### src/rtl/seg_pair_decoder.sv
// seg_pair_decoder: recovers a byte from a two-digit multiplexed seven-segment bus.
// Define SEG_DP_CHECK_EN to reject patterns with the decimal point lit.
module seg_pair_decoder #(
  parameter int STABLE_CYCLES = 4
) (
  input  logic       clk,
  input  logic       rst,
  input  logic [7:0] seg_bus,
  input  logic [1:0] digit_sel,
  output logic [7:0] value,
  output logic       value_valid,
  output logic       pattern_error,
  output logic       busy
);
  typedef enum logic [1:0] {IDLE, HALF, EMIT} state_t;
  localparam logic [7:0] SC = 8'(STABLE_CYCLES);
  localparam logic [7:0] SC1 = 8'(STABLE_CYCLES - 1);
  state_t state;
  logic [9:0] prev;
  logic [7:0] cnt, cnt_nxt;
  logic [3:0] n1, n2, nn1, nn2, nib;
  logic have1, have2, h1, h2, one_hot, changed, accept, glyph, ok, emit;
  always_comb begin
    one_hot = (digit_sel == 2'b01) || (digit_sel == 2'b10);
    changed = {digit_sel, seg_bus} != prev;
    cnt_nxt = !one_hot ? 8'd0 : changed ? 8'd1 : (cnt == SC) ? cnt : cnt + 8'd1;
    accept = one_hot && !changed && cnt == SC1;
    glyph = 1'b1;
    nib = 4'h0;
    case (seg_bus[6:0])
      7'h3F: nib = 4'h0;
      7'h06: nib = 4'h1;
      7'h5B: nib = 4'h2;
      7'h4F: nib = 4'h3;
      7'h66: nib = 4'h4;
      7'h6D: nib = 4'h5;
      7'h7D: nib = 4'h6;
      7'h07: nib = 4'h7;
      7'h7F: nib = 4'h8;
      7'h6F: nib = 4'h9;
      7'h77: nib = 4'hA;
      7'h7C: nib = 4'hB;
      7'h39: nib = 4'hC;
      7'h5E: nib = 4'hD;
      7'h79: nib = 4'hE;
      7'h71: nib = 4'hF;
      default: glyph = 1'b0;
    endcase
`ifdef SEG_DP_CHECK_EN
    ok = glyph && !seg_bus[7];
`else
    ok = glyph;
`endif
    h1 = have1 || (accept && ok && digit_sel[0]);
    h2 = have2 || (accept && ok && digit_sel[1]);
    nn1 = (accept && digit_sel[0]) ? nib : n1;
    nn2 = (accept && digit_sel[1]) ? nib : n2;
    emit = h1 && h2;
  end
  // Flags carry the pending state; the enum mirrors them and marks the emit cycle.
  always_ff @(posedge clk or posedge rst) begin
    if (rst) begin
      prev <= '0;
      cnt <= '0;
      n1 <= '0;
      n2 <= '0;
      have1 <= 1'b0;
      have2 <= 1'b0;
      value <= '0;
      value_valid <= 1'b0;
      pattern_error <= 1'b0;
      busy <= 1'b0;
      state <= IDLE;
    end else begin
      prev <= {digit_sel, seg_bus};
      cnt <= cnt_nxt;
      value_valid <= 1'b0;
      pattern_error <= 1'b0;
      if (accept && !ok) begin
        pattern_error <= 1'b1;
        have1 <= 1'b0;
        have2 <= 1'b0;
        n1 <= '0;
        n2 <= '0;
        busy <= 1'b0;
        state <= IDLE;
      end else begin
        n1 <= nn1;
        n2 <= nn2;
        have1 <= h1 && !emit;
        have2 <= h2 && !emit;
        busy <= h1 ^ h2;
        state <= emit ? EMIT : (h1 ^ h2) ? HALF : IDLE;
        if (emit) begin
          value <= {nn1, nn2};
          value_valid <= 1'b1;
        end
      end
    end
  end
endmodule

### config.mk
export PLATFORM = asap7
export DESIGN_NAME = seg_pair_decoder
export DESIGN_NICKNAME = d
export VERILOG_FILES = /design/src/rtl/seg_pair_decoder.sv
export SDC_FILE = /design/constraint.sdc
export NUM_CORES = 1
export LEC_CHECK = 0
export BUFFER_PORTS_ARGS = -buffer_cell BUFx2_ASAP7_75t_R
export CORE_MARGIN = 1
export CORE_UTILIZATION = 45
export CORNER = WC
export CTS_CLUSTER_SIZE = 12
export DETAILED_ROUTE_END_ITERATION = 16
export HOLD_SLACK_MARGIN = 2.0
export PLACE_DENSITY = 0.67
export SKIP_LAST_GASP = 1
export SLEW_MARGIN = 25
export SYNTH_ARGS = -nofsm -noshare
export SYNTH_HDL_FRONTEND = slang
export SYNTH_SLANG_ARGS = --single-unit
### constraint.sdc
# times in ps, capacitances in fF
create_clock -name clk -period 660 [get_ports clk]
set_input_delay 33 -clock clk [delete_from_list [all_inputs] [get_ports clk]]
set_output_delay 33 -clock clk [all_outputs]
set_load 5 [all_outputs]
### Word level (Yosys, flattened, before mapping)

Index checks and enable logic that the tools add are counted.

* flip-flop bits (word level): 39
* output and inout bits: 11

* $add $sub $neg: 1
* eq/ne operators: 22
* muxes and demuxes: 15
* bitwise operators: 2
* reduce and logical (&&, ||, !) cells: 19

Operator list (number)
* == test 7 bit (second input constant): 12
* one-hot mux 4 bit (15 select lines): 1
* two-way mux 8 bit: 3
* two-way mux 4 bit: 4
* OR reduction 16 bit: 1
* == test 7 x 3 -> 1 bit (second input constant): 2
* == test 7 x 6 -> 1 bit (second input constant): 2
* logical AND 1 bit: 11
* inequality test 10 bit: 1
* adder 8 x 1 -> 8 bit (second input constant): 1
* == test 8 x 2 -> 1 bit (second input constant): 1
* == test 8 x 3 -> 1 bit (second input constant): 1
* two-way mux 1 bit: 7
* logical NOT 1 bit: 3
* logical OR 1 bit: 3
* inequality test 3 bit (second input constant): 1
* == test 2 x 1 -> 1 bit (second input constant): 1
* == test 2 bit (second input constant): 1
* AND reduction 2 bit: 1
* NOT 1 bit: 1
* XOR 1 bit: 1

### Depth between registers and ports, before layout

Gate-level depths: netlist of the first run.

* word-level depth: 11
* gate-level depth with buffers: 10

### Least setup slack after synthesis of the first run

OpenSTA, ideal clock, no wires.

* kind: register to register
* start: register cnt[4]
* end: register value[0]
* library setup time: 38.7 ps
* data arrival time: 437.7 ps
* data required time: 621.3 ps
* setup slack: 183.5 ps
* stages on the path, launching flop included: 8
* buffers on the path: 0
* period minus slack after synthesis: 476.5 ps
* path through: DFFASRHQNx1 -> AND5x1 -> NAND3x1 -> OR5x1 -> NAND2x2 -> OAI21x1 -> OR3x1 -> OAI21x1

* cells in the longest elaborated chain, start to end: 7
* elaborated cells on any way between the ends: 13
* those cells by class: 1 x eq/ne; 1 x mux; 1 x bitwise; 10 x reduce/logical

RTL lines
* from (decl): line 20 `logic [7:0] cnt, cnt_nxt;`
* from (signal assigned): line 76 `cnt <= cnt_nxt;`
* == test 8 x 2 -> 1 bit (*): line 27 `accept = one_hot && !changed && cnt == SC1;`
* logical AND 1 bit (*): line 27
* logical AND 1 bit: line 54, 55
* logical AND 1 bit (on tied branches): line 54, 55
* logical OR 1 bit (on tied branches): line 54, 55
* logical AND 1 bit: line 58 `emit = h1 && h2;`
* AND reduction 2 bit (no source line)
* to (signal assigned): line 95 `value <= {nn1, nn2};`
* to (decl): line 10 `output logic [7:0] value,`

Every way passes the cells marked *; elsewhere a longest branch is shown, timed or not.
A chain may end at the register's enable or synchronous reset.

### Final worst setup path of the first run

* start: register cnt[4]
* end: register value[1]

The elaborated chain is that of the path after synthesis.

==> results of run 1 <==
[logic make-up (layout without fill, tap and decap cells)]
| logic type | count (synthesis) | count (layout) |
|---|---|---|
| and+or+nand+nor | 103 | 103 |
| other | 1 | 39 |
| buffers and inverters | 36 | 78 |
| AOI/OAI and AO/OA | 34 | 34 |
| xor gates and xnor gates | 14 | 14 |
| DFF | 39 | 39 |
[flip-flops by register name, indices dropped and copies added (netlist names)]
| register | flops |
|---|---|
| have2 | 1 |
| value | 8 |
| n1 | 4 |
| n2 | 4 |
| cnt | 8 |
| prev | 10 |
| have1 | 1 |
| value_valid | 1 |
| busy | 1 |
| pattern_error | 1 |
[synthesized netlist by cell type, types with 4 or more instances]
| master | instances |
|---|---|
| AND2x2_ASAP7_75t_R | 16 |
| AND3x1_ASAP7_75t_R | 15 |
| AO21x1_ASAP7_75t_R | 13 |
| BUFx6f_ASAP7_75t_R | 5 |
| DFFASRHQNx1_ASAP7_75t_R | 39 |
| INVx1_ASAP7_75t_R | 24 |
| NAND2x1_ASAP7_75t_R | 14 |
| NOR2x1_ASAP7_75t_R | 10 |
| OAI21x1_ASAP7_75t_R | 12 |
| OR2x2_ASAP7_75t_R | 7 |
| OR3x1_ASAP7_75t_R | 17 |
| OR4x1_ASAP7_75t_R | 6 |
| OR5x1_ASAP7_75t_R | 6 |
| XNOR2x1_ASAP7_75t_R | 8 |
| XNOR2x2_ASAP7_75t_R | 4 |
[power by group through the flow]
stage	sequential, mW	clock [mW]	combinational (mW)
6_report	0.0419	0.0329	0.0141
2_1_floorplan	0.0433	0	0.0111
3_5_place_dp	0.0433	0	0.0123
3_3_place_gp	0.0433	0	0.0122
5_1_grt	0.0420	0.0350	0.0149
4_1_cts	0.0419	0.0336	0.0140
[metrics by stage]
step	hold slack, ps	power (mW)	util
6_report	15.36	0.08887	0.5510
5_1_grt	11.65	0.09182	0.5510
4_1_cts	14.32	0.08950	0.5510
3_5_place_dp	43.96	0.05562	0.5172
3_3_place_gp	43.58	0.05555	0.5169
2_1_floorplan	14.14	0.05444	-
[final cells by class]
cell class	instances	area, um2	share of cell area
clock inverters	1	0.07290	0.001853
tie cells	39	1.706	0.04335
repair buffers	46	3.353	0.08522
flip-flops and latches	39	14.78	0.3757
multi-input cells	151	15.80	0.4016
well taps	62	1.808	0.04594
inverters	24	1.079	0.02742
clock buffers	7	0.7436	0.01890
[metal layers]
layer,GRT usage,wire length (um),part of all wire,vias up
M4,0.02081,42,0.077,14
M6,0,0,0,0
M3,0.1304,273,0.50,83
M5,0.01710,13,0.024,0
M2,0.1375,217,0.40,1219
M1,-,-,-,879
M7,0,0,0,-
[worst reg2reg max path: stages (launching register included)]
cell and delay (ps):
DFFASRHQNx1_ASAP7_75t_R 113, AND5x1_ASAP7_75t_R 80, AND3x1_ASAP7_75t_R 64, AND2x2_ASAP7_75t_R 46
AND3x1_ASAP7_75t_R 108, NOR2x2_ASAP7_75t_R 79, OAI21x1_ASAP7_75t_R 29
[final timing paths]
path	start	to
min in group clk	seg_bus[6]	prev[6]$_DFF_PP0_
min	rst	cnt[7]$_DFFE_PP0P_
max in group asynchronous	rst	n1[2]$_DFF_PP0_
min reg2reg	value[3]$_DFFE_PP0P_	value[3]$_DFFE_PP0P_
max reg2reg	cnt[4]$_DFFE_PP0P_	value[1]$_DFFE_PP0P_
max	cnt[4]$_DFFE_PP0P_	value[1]$_DFFE_PP0P_
==> flow_summary.ini, run 1 <==
[yosys]
mappedNetlistArea_um2 = 33.10
syn-instance-count = 227
synth_area_leaders = DFFASRHQNx1_ASAP7_75t_R 45%, OR3x1_ASAP7_75t_R 4.5%, AND2x2_ASAP7_75t_R 4.2%
postSynthAreaPerCell_um2 = 0.1458
synth_adder_area_share = 0
simple_gate_share_of_the_synthesized_area = 0.2952
synth_cell_types = 35
synthXorXnorAreaFrac = 0.07137
ys_async_sr_fraction = 1.000
synth-seq-cells = 39
yosysWarningCount = 1
ys_seq_area_frac = 0.4467
synthFlopType = DFFASRHQNx1_ASAP7_75t_R
yosys.area.top_type = DFFASRHQNx1_ASAP7_75t_R
netlist.area_leader.share = 0.4467
synth-compound-area-share = 0.1110
synth_comb_area_leader = simple AND/OR/NAND/NOR gates

[worst_setup_path]
worstPathBufferInverterCount = 0
critPathCaptureType = flip-flop
worst_path_most_repeated_cell = AND3x1_ASAP7_75t_R
critPathTopFamily = simple AND/OR/NAND/NOR gates
timing.critical_path.fanout_max = 14
crit_slowest_cell = DFFASRHQNx1_ASAP7_75t_R
r2r.worst_path.cells = 6
criticalPathCategory = flip-flop to flip-flop
slowest_stage_delay_on_critical_path_ps = 113
worst-path-stages = 6
nature_of_the_critical_path_startpoint = flip-flop
rrSetupSlack_ps = 110
crit_path_cell_trace = AND5x1 > AND3x1 > AND2x2 > AND3x1 > NOR2x2 > OAI21x1
timing.critical_path.arrival_ps = 596
crit_required_ps = 707

[sta]
totalNegativeSetupSlack_ps = 0
setup_violations = 0
finClkSkew_ps = 9.322
setup_ws_ps = 110.5
tightest_slew_ps = 176.1
max_slew_margin = 0.4497
post-route-period-util = 0.8326
grt_setup_unrepaired = no
timing_hold_violations_final = 0
period_minus_slack_ps = 549.5
report.final.slew_viol_count = 0
fmax_mhz = 1820

[min_path]
worstHoldPathType = input port to async pin

[route]
routed_via_density = 5.949
firstDrtPassIters = 3
vias = 2195
post-route-drc-count = 0
route.final.wire_length_um = 546
detail-route-antenna-nets = 0
drt-initial-drc-count = 35
routed_wire_length_per_instance_um = 1.480

[grt]
global_route.overflow_total = 0
global_route_wire_length_before_repair_um = 916
grt_pass1_vias = 2099
grt_start_max_net_pins = 40
track_usage = 0.06294

[clock_network]
clkTransAtPathRegs_ps = 53
clock_latency_ps = 80
clock_tree.root_cell = BUFx2_ASAP7_75t_R
clock_path_buffers = 2
cts_tree = done
cts_repair_resize_count = 0
cts_buffers = 5
holdBufCountCts = 22
htree_levels = 2
numClockSinks = 39
cts_setup_buffers = 0

[pwr]
vdd_ir_drop_max_v = 0.0006151
power.share.combinational = 0.158
power.net_switching_mw = 0.02608
leakagePower_nw = 408.6
internal-power_mw = 0.06238
pwr_density_cell_nw_per_um2 = 2258
portion_of_total_power_attributed_to_sequential_cells = 0.472
swShare = 0.2934
p_clk_frac = 0.370

[floorplan]
floorplan.core_area_um2 = 71.41
overall_die_height_um = 10.58
effective_utilization_at_floorplan = 0.4635
die-width_um = 10.58
area_of_the_die_um2 = 111.9
design.portCount = 23
std_cell_rows = 31

[run_status]
outcome = complete, no violations

[layout]
area_growth_syn_to_layout_pct = 18.90
final_design_area_no_fill_um2 = 39.35
fin_cells = 369
filler_cell_count = 398
mostFrequentLayoutCell = BUFx2_ASAP7_75t_R
fin_nets = 318
layout.cells.most_common_list = 51 x BUFx2_ASAP7_75t_R, 39 x DFFASRHQNx1_ASAP7_75t_R, 39 x TIEHIx1_ASAP7_75t_R
final_layout_size_suffix_gt1_frac = 0.3094
antenna-diode-count = 0

[placement]
gp_congestion = 0.5224
preCtsSetupSlack_ps = 117.0
numPortBuffers = 22
placed_cells_incl_taps = 339
placed_cell_area_um2 = 36.93
dp_hpwl_um = 406

[run]
max-cap-violations = 0
Note: power is estimated with default switching activity, not from simulation.
==> run 2, diff against run 1 <==
- clock period: 660 -> 507 ps (I/O delays scaled with it)
==> run 2 against run 1 <==
  * Worst hold slack worse by 11 ps
  * Register-to-register slack worse by 100 ps
  * Fmax is 10% higher
  * Critical path depth is 1 higher
  * Final area is 3.8% higher
  * First-iteration DRC count is 29% higher
  * Critical endpoint unchanged
  * Largest cell class unchanged
  * Highest routed layer unchanged
==> flow_summary.ini, run 2 (synthesis gave the netlist of run 1 again) <==
[grt]
global_route.overflow_total = 0
global_route_wire_length_before_repair_um = 950
grt_start_max_net_pins = 40
grt_pass1_vias = 2131
track_usage = 0.06503

[layout]
antenna-diode-count = 0
mostFrequentLayoutCell = BUFx2_ASAP7_75t_R
filler_cell_count = 417
final_design_area_no_fill_um2 = 40.84
biggestRegsByFlops = prev: 10 flops, cnt: 8 flops, value: 8 flops
fin_nets = 337
layout.cells.most_common_list = 68 x BUFx2_ASAP7_75t_R, 39 x DFFASRHQNx1_ASAP7_75t_R, 39 x TIEHIx1_ASAP7_75t_R
final_layout_size_suffix_gt1_frac = 0.3466
largest_reg_flops = 10
area_growth_syn_to_layout_pct = 23.39
largest-register = prev

[pwr]
pwr_density_cell_nw_per_um2 = 2838
leakagePower_nw = 441.1
vdd_ir_drop_max_v = 0.0008416

[route]
detail-route-antenna-nets = 0
vias = 2306
route.final.wire_length_um = 565
drt-initial-drc-count = 45
post-route-drc-count = 0
routed_wire_length_per_instance_um = 1.456
firstDrtPassIters = 2
routed_via_density = 5.943

[run_status]
outcome = complete, no violations

[worst_setup_path]
critPathCaptureType = flip-flop
timing.critical_path.fanout_max = 5
crit_path_cell_trace = XNOR2x1 > OR4x1 > OR5x1 > AND2x2 > AO21x1 > OR3x1 > OAI21x1
criticalPathCategory = flip-flop to flip-flop
timing.critical_path.arrival_ps = 548
slowest_stage_delay_on_critical_path_ps = 107
crit_required_ps = 556
nature_of_the_critical_path_startpoint = flip-flop
crit_slowest_cell = DFFASRHQNx1_ASAP7_75t_R

[clock_network]
clkTransAtPathRegs_ps = 59
clock_latency_ps = 82
clock_path_buffers = 2
clock_tree.root_cell = BUFx2_ASAP7_75t_R
cts_tree = done
cts_buffers = 5
htree_levels = 2
numClockSinks = 39

[sta]
timing_hold_violations_final = 0
setup_violations = 0
finalHoldWorstSlack_ps = 4.169
report.final.slew_viol_count = 0
finClkSkew_ps = 10.40
max_slew_margin = 0.4578
fmax_mhz = 2006
period_minus_slack_ps = 498.6
grt_setup_unrepaired = yes
tightest_slew_ps = 173.5
post-route-period-util = 0.9834

[floorplan]
design.portCount = 23
area_of_the_die_um2 = 111.9
die-width_um = 10.58
std_cell_rows = 31
floorplan.core_area_um2 = 71.41
overall_die_height_um = 10.58
effective_utilization_at_floorplan = 0.4635

[run]
max-cap-violations = 0

[placement]
gp_congestion = 0.5046
placed_cell_area_um2 = 37.88
dp_hpwl_um = 410.3
numPortBuffers = 22

[min_path]
worstHoldPathType = input port to async pin
==> run 2: metrics by stage <==
step	cells	TNS [ps]	setup slack (ps)	total power [mW]	util
after floorplan	265	0	30.54	0.07075	-
after global placement	351	0	10.84	0.07269	0.5302
after detailed placement	351	0	2.493	0.07281	0.5304
after CTS	384	0	3.609	0.1167	0.5678
after global routing	388	-23.42	-4.892	0.1197	0.5719
final	388	0	8.408	0.1159	0.5719
==> run 2: power breakdown <==
part / switching [mW] / leakage [nW] / total (mW) / internal, mW
clock network: 0.0233 / 12.7 / 0.0424 / 0.0191
logic: 0.0109 / 330 / 0.0192 / 0.00797
registers: 0.000629 / 98.6 / 0.0543 / 0.0536
==> run 2: path summary, 6_finish.rpt <==
path	startpoint	to	slack, ps	cells past startpoint
max	prev[9]$_DFF_PP0_	value[1]$_DFFE_PP0P_	8	7
min	rst	have2$_DFF_PP0_	4	3
max reg2reg	prev[9]$_DFF_PP0_	value[1]$_DFFE_PP0P_	8	7
min reg2reg	value[0]$_DFFE_PP0P_	value[0]$_DFFE_PP0P_	80	1
max in group asynchronous	rst	n1[3]$_DFF_PP0_	450	3
min in group clk	seg_bus[2]	prev[2]$_DFF_PP0_	6	3
==> run 2: worst max-delay path, delay by kind of cell (launching register included) <==
family	cells	cell delay [ps]
simple gates	4	265
flops	1	107
compound gates	2	52
xor+xnor	1	40
==> run 2: area by class of cell <==
type | count | area (um2) | share of cell area
timing repair buffer | 64 | 4.739 | 0.1160
clock inverter | 1 | 0.08748 | 0.002142
multi-input combinational | 152 | 15.92 | 0.3899
tie | 39 | 1.706 | 0.04177
inverter | 24 | 1.079 | 0.02642
sequential | 39 | 14.78 | 0.3620
tap | 62 | 1.808 | 0.04427
clock buffer | 7 | 0.7144 | 0.01749
==> run 2: metal layers <==
metal / part of all wire / global-route usage / routed length, um
M7: 0 / 0 / 0
M6: 0 / 0 / 0
M5: 0.021 / 0.01786 / 12
M4: 0.083 / 0.02300 / 47
M3: 0.51 / 0.1295 / 286
M2: 0.39 / 0.1469 / 219
==> run 2: repair_timing <==
item,4_1_cts,5_1_grt
hold endpoints to repair,50,0
setup buffers,0,4
setup endpoints to repair,8,8
hold buffers,24,0
gates resized for setup,0,0
gates cloned,1,0
pin swaps,1,13
==> run 3, diff against run 2 <==
- clock period: 507 -> 500 ps (I/O delays scaled with it)
==> run 3 against run 2 <==
  * Clock-buffer cell count did not move
  * Die area did not move
  * Global-route usage barely moved
  * Critical path depth did not move
  * Setup slack got worse by 1.7 ps
  * First-iteration DRC count fell by 27%
  * Largest power group unchanged
  * Highest routed layer unchanged
==> flow_summary.ini, run 3 (synthesis gave the netlist of run 1 again) <==
[worst_setup_path]
timing.critical_path.fanout_max = 5
crit_required_ps = 550
timing.critical_path.arrival_ps = 544
nature_of_the_critical_path_startpoint = flip-flop
critPathCaptureType = flip-flop
criticalPathCategory = flip-flop to flip-flop

[min_path]
worstHoldPathType = input port to async pin

[floorplan]
overall_die_height_um = 10.58
std_cell_rows = 31
area_of_the_die_um2 = 111.9
design.portCount = 23
effective_utilization_at_floorplan = 0.4635
floorplan.core_area_um2 = 71.41
die-width_um = 10.58

[clock_network]
htree_levels = 2
clkTransAtPathRegs_ps = 58
cts_buffers = 5
clock_path_buffers = 2
numClockSinks = 39
cts_tree = done
clock_latency_ps = 80
clock_tree.root_cell = BUFx2_ASAP7_75t_R

[route]
post-route-drc-count = 0
drt-initial-drc-count = 33
m3_wirelength_um = 269
wire_length_on_m4_um = 46
route.final.wire_length_um = 546
wl_m2_um = 221
detail-route-antenna-nets = 0
vias = 2305
firstDrtPassIters = 4
routed_via_density = 5.956
routed_wire_length_per_instance_um = 1.411

[layout]
fin_nets = 336
biggestRegsByFlops = prev: 10 flops, cnt: 8 flops, value: 8 flops
layout.cells.most_common_list = 68 x BUFx2_ASAP7_75t_R, 39 x DFFASRHQNx1_ASAP7_75t_R, 39 x TIEHIx1_ASAP7_75t_R
final_core_util = 0.5700
fin_cells = 387
largest-register = prev
antenna-diode-count = 0
area_growth_syn_to_layout_pct = 22.99
filler_cell_count = 413
mostFrequentLayoutCell = BUFx2_ASAP7_75t_R
largest_reg_flops = 10
final_layout_size_suffix_gt1_frac = 0.3446

[placement]
placed_cells_incl_taps = 352
numPortBuffers = 22
gp_congestion = 0.5000
dp_hpwl_um = 406.8

[sta]
setup_violations = 0
finalHoldWorstSlack_ps = 4.653
finClkSkew_ps = 9.788
tightest_slew_ps = 173.3
report.final.slew_viol_count = 0
totalNegativeSetupSlack_ps = 0
post-route-period-util = 0.9865
period_minus_slack_ps = 493.2
fmax_mhz = 2027
timing_hold_violations_final = 0
grt_setup_unrepaired = yes
max_slew_margin = 0.4584

[pwr]
p_total_mw = 0.1182
vdd_ir_drop_max_v = 0.001128
pwr_density_cell_nw_per_um2 = 2905
leakagePower_nw = 436.5

[grt]
grt_pass1_vias = 2106
global_route.overflow_total = 0
global_route_wire_length_before_repair_um = 952
grt_start_max_net_pins = 40
track_usage = 0.06453

[run]
max-cap-violations = 0

[run_status]
outcome = complete, no violations
run 3: cell count changes in the layout (fill, tap and decap cells not counted):
cell | before | now
BUFx10_ASAP7_75t_R | 0 | 1
BUFx6f_ASAP7_75t_R | 1 | 0
BUFx8_ASAP7_75t_R | 2 | 1
INVx4_ASAP7_75t_R | 1 | 0
INVx3_ASAP7_75t_R | 1 | 2
run 3: area by class of cell:
type                            count  area, um2  share of cell area
Sequential cell                    39      14.78              0.3632
Clock buffer                        7     0.7436             0.01827
Multi-Input combinational cell    152      15.92              0.3911
Tap cell                           62      1.808             0.04441
Inverter                           24      1.079             0.02650
Timing Repair Buffer               63      4.593              0.1128
Clock inverter                      1    0.07290            0.001791
Tie cell                           39      1.706             0.04191
run 3: repair_timing:
item                                    in CTS  in global routing
hold buffers                                23                  0
setup buffers                                0                  3
gates cloned                                 1                  0
endpoints found under the setup margin       8                  8
hold endpoints to repair                    50                  0
pin swaps                                    1                  8
resized for setup                            0                  0
run 3: final timing paths:
path | from | to | slack, ps | cells after the start
min in group clk | seg_bus[2] | prev[2]$_DFF_PP0_ | 9 | 3
worst max-delay path | prev[2]$_DFF_PP0_ | value[2]$_DFFE_PP0P_ | 7 | 7
worst max register to register | prev[2]$_DFF_PP0_ | value[2]$_DFFE_PP0P_ | 7 | 7
worst min register to register | value[2]$_DFFE_PP0P_ | value[2]$_DFFE_PP0P_ | 80 | 1
worst min-delay path | rst | cnt[6]$_DFFE_PP0P_ | 5 | 3
max in group asynchronous | rst | n2[2]$_DFF_PP0_ | 444 | 3
run 3: per-layer routing:
metal  global-route usage  part of all wire  vias up
M1                      -                 -      915
M2                 0.1504              0.40     1261
M3                 0.1267              0.49      116
M4                0.02337             0.084       13
M5                0.01444             0.016        0
M6                      0                 0        0
M7                      0                 0        -
run 3: worst max-delay path: stages, from the launching register on:
cell and delay (ps):
DFFASRHQNx1_ASAP7_75t_R 108, XNOR2x1_ASAP7_75t_R 41, OR4x1_ASAP7_75t_R 70, OR5x1_ASAP7_75t_R 92, AND2x2_ASAP7_75t_R 48, AO21x1_ASAP7_75t_R 40, OR3x1_ASAP7_75t_R 51, OAI21x1_ASAP7_75t_R 14
run 3: power breakdown:
part	internal [mW]	switching, mW	total, mW	leakage [nW]
clock network	0.0205	0.0234	0.0439	13.3
registers	0.0543	0.000788	0.0552	98.6
logic	0.00800	0.0108	0.0192	325
run 3: stage by stage:
step / worst slack (ps) / area [um2]
floorplan: 23.54 / 34.76
global placement: 4.651 / 37.86
detailed placement: 1.427 / 37.88
CTS: 0.7865 / 40.49
global route: -3.678 / 40.71
finish: 6.751 / 40.71
